===== src/rtl/multicycle_control.sv =====
// Multicycle CPU control FSM: fetch/decode/execute/memory/writeback sequencing
// with a sticky trap state for unsupported opcodes and a retired-instruction
// counter. Control outputs are decoded from the current state and the opcode
// latched in DECODE; only the FETCH/MEM handshake looks at mem_ready.
module multicycle_control (
  input  logic        clk,
  input  logic        reset_n,
  input  logic        run,
  input  logic [6:0]  opcode,
  input  logic        mem_ready,
  output logic [1:0]  alu_op,
  output logic        mem_read,
  output logic        mem_write,
  output logic        ir_write,
  output logic        pc_write,
  output logic        pc_write_cond,
  output logic        reg_write,
  output logic        mem_to_reg,
  output logic        alu_src_b,
  output logic        illegal,
  output logic [2:0]  state,
  output logic [15:0] instr_count
);

  typedef enum logic [2:0] {
    S_IDLE   = 3'b000,
    S_FETCH  = 3'b001,
    S_DECODE = 3'b010,
    S_EXEC   = 3'b011,
    S_MEM    = 3'b100,
    S_WB     = 3'b101,
    S_TRAP   = 3'b110,
    S_BAD    = 3'b111
  } state_t;

  localparam logic [6:0] OP_R  = 7'b0110011;
  localparam logic [6:0] OP_I  = 7'b0010011;
  localparam logic [6:0] OP_LD = 7'b0000011;
  localparam logic [6:0] OP_ST = 7'b0100011;
  localparam logic [6:0] OP_BR = 7'b1100011;

  typedef struct packed {
    logic [1:0] alu_op;
    logic       mem_read;
    logic       mem_write;
    logic       ir_write;
    logic       pc_write;
    logic       pc_write_cond;
    logic       reg_write;
    logic       mem_to_reg;
    logic       alu_src_b;
    logic       illegal;
  } ctrl_t;

  state_t      st_q, st_d;
  logic [6:0]  op_q;
  logic [15:0] cnt_q;
  logic        retire;
  ctrl_t       ctl;

  // instruction class of the latched opcode
  logic is_r, is_i, is_ld, is_st, is_br, op_ok;
  assign is_r  = (op_q == OP_R);
  assign is_i  = (op_q == OP_I);
  assign is_ld = (op_q == OP_LD);
  assign is_st = (op_q == OP_ST);
  assign is_br = (op_q == OP_BR);
  // legality is judged on the live opcode, since it is only sampled in DECODE
  assign op_ok = (opcode == OP_R) || (opcode == OP_I) || (opcode == OP_LD) ||
                 (opcode == OP_ST) || (opcode == OP_BR);

  // state, latched opcode and retire counter; reset drops any pending request
  always_ff @(posedge clk) begin
    if (!reset_n) begin
      st_q  <= S_IDLE;
      op_q  <= '0;
      cnt_q <= '0;
    end else begin
      st_q <= st_d;
      if (st_q == S_DECODE) op_q <= opcode;
      if (retire) cnt_q <= cnt_q + 16'd1;
    end
  end

  // next state and control decode; everything defaults to 0
  always_comb begin
    st_d   = st_q;
    retire = 1'b0;
    ctl    = '0;
    case (st_q)
      S_IDLE: if (run) st_d = S_FETCH;
      S_FETCH: begin
        ctl.mem_read = 1'b1;
        if (mem_ready) begin
          ctl.ir_write = 1'b1;
          ctl.pc_write = 1'b1;
          st_d         = S_DECODE;
        end
      end
      S_DECODE: st_d = op_ok ? S_EXEC : S_TRAP;
      S_EXEC: begin
        if (is_r || is_i) begin
          ctl.alu_op    = 2'b10;
          ctl.alu_src_b = is_i;
          st_d          = S_WB;
        end else if (is_ld || is_st) begin
          ctl.alu_src_b = 1'b1;
          st_d          = S_MEM;
        end else if (is_br) begin
          ctl.alu_op        = 2'b01;
          ctl.pc_write_cond = 1'b1;
          retire            = 1'b1;
        end else begin
          // not reachable through DECODE; park rather than guess
          st_d = S_TRAP;
        end
      end
      S_MEM: begin
        ctl.alu_src_b = 1'b1;
        ctl.mem_read  = is_ld;
        ctl.mem_write = is_st;
        if (mem_ready) begin
          if (is_ld) st_d = S_WB;
          else       retire = 1'b1;
        end
      end
      S_WB: begin
        ctl.reg_write  = 1'b1;
        ctl.mem_to_reg = is_ld;
        retire         = 1'b1;
      end
      // absorbing until reset, so illegal is sticky by construction
      S_TRAP: begin
        ctl.illegal = 1'b1;
        st_d        = S_TRAP;
      end
      default: st_d = S_IDLE;
    endcase
    if (retire) st_d = run ? S_FETCH : S_IDLE;
  end

  assign alu_op        = ctl.alu_op;
  assign mem_read      = ctl.mem_read;
  assign mem_write     = ctl.mem_write;
  assign ir_write      = ctl.ir_write;
  assign pc_write      = ctl.pc_write;
  assign pc_write_cond = ctl.pc_write_cond;
  assign reg_write     = ctl.reg_write;
  assign mem_to_reg    = ctl.mem_to_reg;
  assign alu_src_b     = ctl.alu_src_b;
  assign illegal       = ctl.illegal;
  assign state         = st_q;
  assign instr_count   = cnt_q;

endmodule


===== config.mk =====
export PLATFORM = asap7
export DESIGN_NAME = multicycle_control
export DESIGN_NICKNAME = d
export VERILOG_FILES = /design/src/rtl/multicycle_control.sv
export SDC_FILE = /design/constraint.sdc
export NUM_CORES = 1
export LEC_CHECK = 0
export ABC_CLOCK_PERIOD_IN_PS = 202
export BUFFER_PORTS_ARGS = -buffer_cell BUFx2_ASAP7_75t_R
export CORE_ASPECT_RATIO = 0.9
export CORE_MARGIN = 3
export CORE_UTILIZATION = 45
export CORNER = BC
export CTS_CLUSTER_DIAMETER = 30
export DETAILED_ROUTE_END_ITERATION = 7
export MAX_ROUTING_LAYER = M5
export PLACE_DENSITY = 0.75
export REMOVE_ABC_BUFFERS = 1
export SYNTH_ARGS = -nofsm -noshare
export SYNTH_HDL_FRONTEND = slang
export SYNTH_SLANG_ARGS = --single-unit

===== constraint.sdc =====
# times in ps, capacitances in fF
create_clock -name clk -period 202 [get_ports clk]
set_clock_uncertainty 20 [all_clocks]
set_input_delay 0 -clock clk [delete_from_list [all_inputs] [get_ports clk]]
set_output_delay 0 -clock clk [all_outputs]
set_load 0.5 [all_outputs]

**Word level (Yosys, flattened, before mapping)**

Cells that the tools add are included.

- Mux-type cells: 31
- Bitwise logic cells: 0
- Magnitude comparators: 0
- Multiply operators: 0
- Shifts and indexed selects: 0
- Add/sub/neg operators: 1
- Reductions and logical operators: 8
- Div/mod/pow operators: 0
- Eq/ne operators: 22

Operators by type and width:

| kind | count |
|---|---|
| 7-bit by 6-bit == test with 1-bit output (second input constant) | 4 |
| 3-bit 2-to-1 mux | 9 |
| 3-bit one-hot mux with 7 select lines | 1 |
| 16-bit by 1-bit adder with 16-bit output (second input constant) | 1 |
| 7-bit by 2-bit == test with 1-bit output (second input constant) | 2 |
| 7-bit by 5-bit == test with 1-bit output (second input constant) | 2 |
| 7-bit == test (second input constant) | 2 |
| 1-bit 2-to-1 mux | 12 |
| 2-bit 2-to-1 mux | 6 |
| 3-bit inequality test (second input constant) | 4 |
| 3-bit == test (second input constant) | 3 |
| 3-bit by 2-bit == test with 1-bit output (second input constant) | 2 |
| 1-bit logical OR | 6 |
| 6-bit AND reduction | 1 |
| 5-bit inequality test (second input constant) | 1 |
| 1-bit one-hot mux with 2 select lines | 2 |
| 3-bit by 1-bit == test with 1-bit output (second input constant) | 1 |
| 3-bit logical NOT | 1 |
| 1-bit one-hot mux with 3 select lines | 1 |
| 2-bit inequality test (second input constant) | 1 |

- Bits in writable memories: 0
- Bits of input ports: 11
- Register bits after elaboration: 26
- Output and inout bits: 30
- Memories kept: 0
- Logic and storage cells: 65
- Latch bits: 0
- Memory bits (read-only): 0

**Logic depth before layout (Yosys ltp)**

Gate-level depths: netlist of run 1.

- Word-level depth: 8
- Mapped depth: 9
- Mapped depth without buffers: 6

**Least setup slack after synthesis of run 1**

OpenSTA, ideal clock, no wires.

- Path kind: register to register
- From: register op_q[4]
- To: register cnt_q[9] (netlist: instr_count[9])
- Path slack: -32.0 ps
- Setup time: 15.2 ps
- Period minus slack after synthesis: 234.0 ps
- Arrival: 198.8 ps
- Stages on the path, launching flop included: 9
- Cells stage by stage: DFFHQNx1 AND3x1 AND4x1 OA33x2 BUFx6f AO21x2 BUFx6f OR3x1 AND3x2

- Cells in the longest elaborated chain, start to end: 5
- Elaborated cells on any way between the ends: 13

Ends and longest elaborated chain:

| what | RTL line | RTL |
|---|---|---|
| start, declared | 56 | `logic [6:0] op_q;` |
| start signal, assigned | 80 | `if (st_q == S_DECODE) op_q <= opcode;` |
| 7-bit == test (tied with other cells) | 67 | `assign is_br = (op_q == OP_BR);` |
| 1-bit 2-to-1 mux / 1-bit logical OR (equally long branches) | 109, 106 |  |
| 1-bit 2-to-1 mux | 106 | `end else if (is_ld \|\| is_st) begin` |
| 1-bit 2-to-1 mux | 102 | `if (is_r \|\| is_i) begin` |
| 1-bit one-hot mux with 3 select lines * | 90 | `case (st_q)` |
| end signal, assigned | 81 | `if (retire) cnt_q <= cnt_q + 16'd1;` |
| end, declared | 57 | `logic [15:0] cnt_q;` |

Every way passes the cells marked *; elsewhere a longest branch is shown, timed or not.
A chain may end at the register's enable or synchronous reset.

**Final worst setup path of run 1**

- From: register st_q[2] (netlist: state[2])
- To: register cnt_q[4] (netlist: instr_count[4])

- Cells in the longest elaborated chain, start to end: 2
- Elaborated cells on any way between the ends: 4

Ends and longest elaborated chain:

| what | RTL line | RTL |
|---|---|---|
| start, declared | 55 | `state_t st_q, st_d;` |
| start signal, assigned | 79 | `st_q <= st_d;` |
| 3-bit == test / 3-bit by 2-bit == test with 1-bit output (equally long branches) | 90 |  |
| 1-bit one-hot mux with 3 select lines * | 90 |  |

Marks and branches as above.

==> results of run 1 <==
[worst paths after layout]
kind / slack, ps / depth (start not counted) / from / end
setup / recovery: -21 / 7 / state[2]$_SDFFE_PN0P_ / instr_count[4]$_SDFFE_PN0P_
hold / removal: 3 / 5 / run / state[0]$_SDFFE_PN0P_
setup reg to reg: -21 / 7 / state[2]$_SDFFE_PN0P_ / instr_count[4]$_SDFFE_PN0P_
hold reg to reg: 21 / 1 / instr_count[14]$_SDFFE_PN0P_ / instr_count[14]$_SDFFE_PN0P_
[routing by layer]
layer	vias up	GRT usage, %	part of all wire [%]
M7	-	-	0
M6	0	-	0
M5	0	0.566	1.8
M4	15	3.74	17
M3	121	8.29	47
M2	1088	8.00	34
M1	849	-	-
[power by group through the flow]
stage / clock network, mW / logic, mW / registers, mW
after global routing: 0.0914 / 0.376 / 0.259
after detailed placement: 0 / 0.303 / 0.266
after CTS: 0.0857 / 0.342 / 0.258
final: 0.0867 / 0.362 / 0.258
after floorplan: 0 / 0.154 / 0.286
after global placement: 0 / 0.303 / 0.266
[placed cells by master (no fill, tap or decap)]
cell type,instances
BUFx2,73
AO21x1,9
INVx6,1
AND5x1,1
OR3x2,1
DFFHQNx1,25
BUFx3,50
AND3x2,2
AO32x1,1
OA21x2,4
OR4x1,3
NAND2x1,13
AND4x1,4
AO221x1,1
OR2x2,5
NAND3x1,1
OA33x2,1
DFFHQNx2,1
INVx3,1
OAI21x1,11
OR3x1,13
AND2x2,7
AND3x1,16
INVx1,22
OA211x2,11
AND5x2,2
INVx2,2
AO21x2,2
NOR2x1,5
XNOR2x2,3
BUFx6f,2
AOI21x1,2
[critical path, cell delays in order, from the launching register on]
cell,delay [ps]
DFFHQNx2,57
BUFx3,19
OR2x2,16
OA33x2,31
BUFx3,17
AO21x2,20
XNOR2x2,21
AND2x2,14
[logic make-up (layout without fill, tap and decap cells)]
family / after synthesis / in the layout / synth area share [%]
compound gates: 41 / 42 / 21.0
xor+xnor: 3 / 3 / 2.24
buf+inv: 36 / 151 / 10.4
flops: 26 / 26 / 35.3
simple gates: 73 / 73 / 31.1
[sequential cells by signal (all words and copies together) (netlist names)]
| signal | flops |
|---|---|
| op_q | 7 |
| state | 3 |
| instr_count | 16 |
[area by class of cell]
type                    instances  area share, %
flip-flops and latches         26           23.5
clock buffers                   3          0.677
clock inverters                 1          0.226
multi-input cells             118           37.5
well taps                      46           4.15
inverters                      25           3.70
repair buffers                122           30.2
[synth_stat cells (2+ instances only)]
cell type | instances | area (um^2)
NAND2x1 | 13 | 1.14
AND2x2 | 7 | 0.612
XNOR2x2 | 3 | 0.481
OR4x1 | 3 | 0.306
BUFx2 | 6 | 0.437
OAI21x1 | 11 | 1.28
OA21x2 | 4 | 0.408
OR3x1 | 14 | 1.22
BUFx3 | 2 | 0.175
AND4x1 | 4 | 0.408
OA211x2 | 11 | 1.28
AND3x1 | 16 | 1.40
OR2x2 | 5 | 0.437
DFFHQNx1 | 26 | 7.58
AND5x1 | 3 | 0.350
AO21x1 | 9 | 0.787
AND3x2 | 2 | 0.204
INVx1 | 23 | 1.01
AOI21x1 | 2 | 0.233
BUFx6f | 3 | 0.437
NOR2x1 | 5 | 0.437
[through the flow]
stage               hold WS (ps)  setup slack (ps)  cells
floorplan                  -21.2             -41.2    168
global placement            3.52             -24.7    293
detailed placement          3.69             -26.7    293
CTS                         2.66             -18.5    339
global route                2.11             -25.7    341
finish                      3.14             -20.8    341
[what timing repair did]
| action | CTS | global route |
|---|---|---|
| hold endpoints to repair | 26 | 0 |
| pin swaps | 7 | 5 |
| endpoints found under the setup margin | 27 | 28 |
| gates resized for setup | 8 | 5 |
| gates cloned | 1 | 0 |
| setup buffers | 5 | 2 |
| hold buffers | 36 | 0 |
==> out/qor.csv, run 1 <==
metric;value;unit
status;finished with violations;
violations;negative setup slack;
endpoint_kind;flip-flop;
cp.required;213;ps
powerDensity;21900;nW/um^2
fill_cells;233;
syn_to_final_growth;50.5;%
wl;607;um
slew_headroom;84.7;%
p_int;0.467;mW
synth_cells;179;
synth.distinct_cells;28;
regArea;7.60;um^2
grt_setup_unrepaired;true;
pwr-share-clk;12.3;%
cp-start-kind;flip-flop;
cts.clk_slew.worst_paths;34;ps
synthFlopType;DFFHQNx1;
ys_seq_area_share;35.3;%
critPathKind;flip-flop to flip-flop;
min_period_over_period;110;%
synth_warnings;1;
track_usage;5.49;%
grt_overflow;0;
drive_above_1_share;56.9;%
hold_violations;0;
cts_buffer_depth;2;
fmax;4490;MHz
antenna_left;0;
worst_slack;-20.8;ps
h-tree-depth;1;
cts_tree;done;
final.min_clock_period;223;ps
firstDrtPassIters;2;
io_buffers;40;
diodes;0;
maxCapViolCount;0;
grt_pass1_vias;1983;
wl_m4;105;um
dieWidth;13.3;um
numClockSinks;26;
utilization;71.9;%
swShare;33.8;%
wirelength_m2;207;um
num_vias;2073;
holdCritPathClass;primary input to flip-flop;
synth_area_per_cell;0.120;um^2
viasPerCell;6.08;
clockRootBuffer;BUFx2;
gp_congestion;0.571;
clock_latency;38;ps
p_switching;0.239;mW
initial_core_util;47.8;%
post_dp_cell_area;28.2;um^2
wl_m3;283;um
final_area;32.3;um^2
chipHeight;12.6;um
cts_buffers;3;
coreArea;44.9;um^2
async_flop_share;0;%
route.detailed.drc;0;
nNetsFinal;307;
vdd_drop_max;8830;uV
multiInputGateArea;12.1;um^2
combPwrFrac;51.2;%
drv_slew;0;
place_hpwl;412;um
pwr-share-seq;36.5;%
ys_ff_latch;26;
worstMarginPinSlew;48.8;ps
rows;23;
grt_pass1_wl;942;um
cp.arrival;234;ps
setup_viol;28;
netlist_area;21.5;um^2
leakage;23.9;nW
first_iter_violations;97;
p_total;0.706;mW
wl_per_cell;1.78;um
cp_max_fo;5;
grt_max_degree;18;
die_area;167;um^2
tns;-376;ps
boundaryPins;41;
(Power assumes the default switching activity.)
==> run 2: changes to the inputs <==
--- a/config.mk
+++ b/config.mk
@@ -14,8 +14,9 @@
 export CTS_CLUSTER_DIAMETER = 30
 export DETAILED_ROUTE_END_ITERATION = 7
 export MAX_ROUTING_LAYER = M5
-export PLACE_DENSITY = 0.75
+export PLACE_DENSITY = 0.81
 export REMOVE_ABC_BUFFERS = 1
+export SKIP_CTS_REPAIR_TIMING = 1
 export SYNTH_ARGS = -nofsm -noshare
 export SYNTH_HDL_FRONTEND = slang
 export SYNTH_SLANG_ARGS = --single-unit
==> out/qor.csv, run 2 (synthesis gave the netlist of run 1 again) <==
metric;value;unit
status;finished with violations;
violations;negative setup slack;
h-tree-depth;1;
largest_register_ffs;16;
coreArea;44.9;um^2
wl;592;um
antenna_left;0;
p_int;0.483;mW
dieWidth;13.3;um
powerDensity;22400;nW/um^2
num_vias;2052;
leakage;23.7;nW
cts_buffer_depth;2;
setup_viol;23;
fill_cells;221;
io_buffers;40;
regArea;7.60;um^2
drv_slew;0;
cp.arrival;233;ps
wl_m4;57;um
rows;23;
chipHeight;12.6;um
first_iter_violations;82;
grt_pass1_wl;789;um
vdd_drop_max;7420;uV
swShare;32.9;%
initial_core_util;47.8;%
clockRootBuffer;BUFx2;
fmax;4490;MHz
nNetsFinal;304;
holdPathStages;5;
grt_overflow;0;
final.min_clock_period;223;ps
numClockSinks;26;
die_area;167;um^2
boundaryPins;41;
place_hpwl;423;um
cts.clk_slew.worst_paths;32;ps
route.detailed.drc;0;
viasPerCell;6.07;
utilization;71.5;%
maxCapViolCount;0;
hold_violations;0;
wirelength_m2;203;um
wl_m3;316;um
syn_to_final_growth;49.6;%
diodes;0;
layout_common_cells;BUFx2 (76), BUFx3 (42), DFFHQNx1 (25);
gp_congestion;0.540;
cp_max_fo;5;
grt_setup_unrepaired;true;
cts_buffers;3;
min_period_over_period;110;%
grt_max_degree;27;
firstDrtPassIters;2;
tns;-294;ps
clock_latency;38;ps
wl_per_cell;1.75;um
pwr-share-clk;12.7;%
multiInputGateArea;12.1;um^2
track_usage;4.63;%
final_common_cell;BUFx2;
slew_headroom;83.9;%
holdCritPathClass;primary input to flip-flop;
critPathKind;flip-flop to flip-flop;
reg2reg_depth;7;
worst_slack;-20.7;ps
combPwrFrac;51.3;%
worstMarginPinSlew;51.6;ps
grt_pass1_vias;1703;
cts_tree;done;
endpoint_kind;flip-flop;
cp-start-kind;flip-flop;
p_switching;0.237;mW
pwr-share-seq;36.0;%
drive_above_1_share;56.5;%
cp.required;212;ps
## run 2: area by class of cell
cell class	count	area share (%)
clock buffer	4	1.04
inverter	25	3.77
multi-input combinational	118	37.6
sequential	26	23.6
tap	46	4.17
timing repair buffer	119	29.8
## run 2: power by group through the flow
stage          combinational (mW)  clock, mW  sequential, mW
2_1_floorplan               0.154          0           0.286
3_3_place_gp                0.298          0           0.266
3_5_place_dp                0.301          0           0.265
4_1_cts                     0.301     0.0917           0.258
5_1_grt                     0.380     0.0966           0.260
6_report                    0.369     0.0918           0.259
## run 2: per-stage QoR
step | instance area [um^2] | power (mW) | hold WS (ps) | setup WS, ps | cells
floorplan | 20.4 | 0.440 | -21.2 | -41.2 | 168
global placement | 27.9 | 0.564 | 3.56 | -20.7 | 289
detailed placement | 27.9 | 0.566 | 3.64 | -24.0 | 289
CTS | 28.2 | 0.651 | -39.4 | -24.4 | 293
global route | 32.1 | 0.737 | 2.92 | -25.6 | 338
finish | 32.1 | 0.720 | 2.92 | -20.7 | 338
## run 2: path summary, 6_finish.rpt
check | from | end | slack [ps]
setup / recovery | state[2]$_SDFFE_PN0P_ | instr_count[4]$_SDFFE_PN0P_ | -21
hold / removal | run | state[0]$_SDFFE_PN0P_ | 3
setup reg to reg | state[2]$_SDFFE_PN0P_ | instr_count[4]$_SDFFE_PN0P_ | -21
hold reg to reg | instr_count[14]$_SDFFE_PN0P_ | instr_count[14]$_SDFFE_PN0P_ | 20
## run 2: metal layers
metal / vias up / part of all wire [%] / GRT usage [%]
M1: 843 / - / -
M5: 0 / 2.5 / 1.04
M7: - / 0 / -
M2: 1056 / 34 / 7.12
M3: 127 / 53 / 7.55
M6: 0 / 0 / -
M4: 26 / 9.6 / 1.45
## run 2: critical path, cell delays in order, from the launching register on
cell and delay (ps):
DFFHQNx2 57, BUFx3 19, OR2x2 16, OA33x2 31, BUFx3 17, AO21x2 20
XNOR2x2 21, AND2x2 14
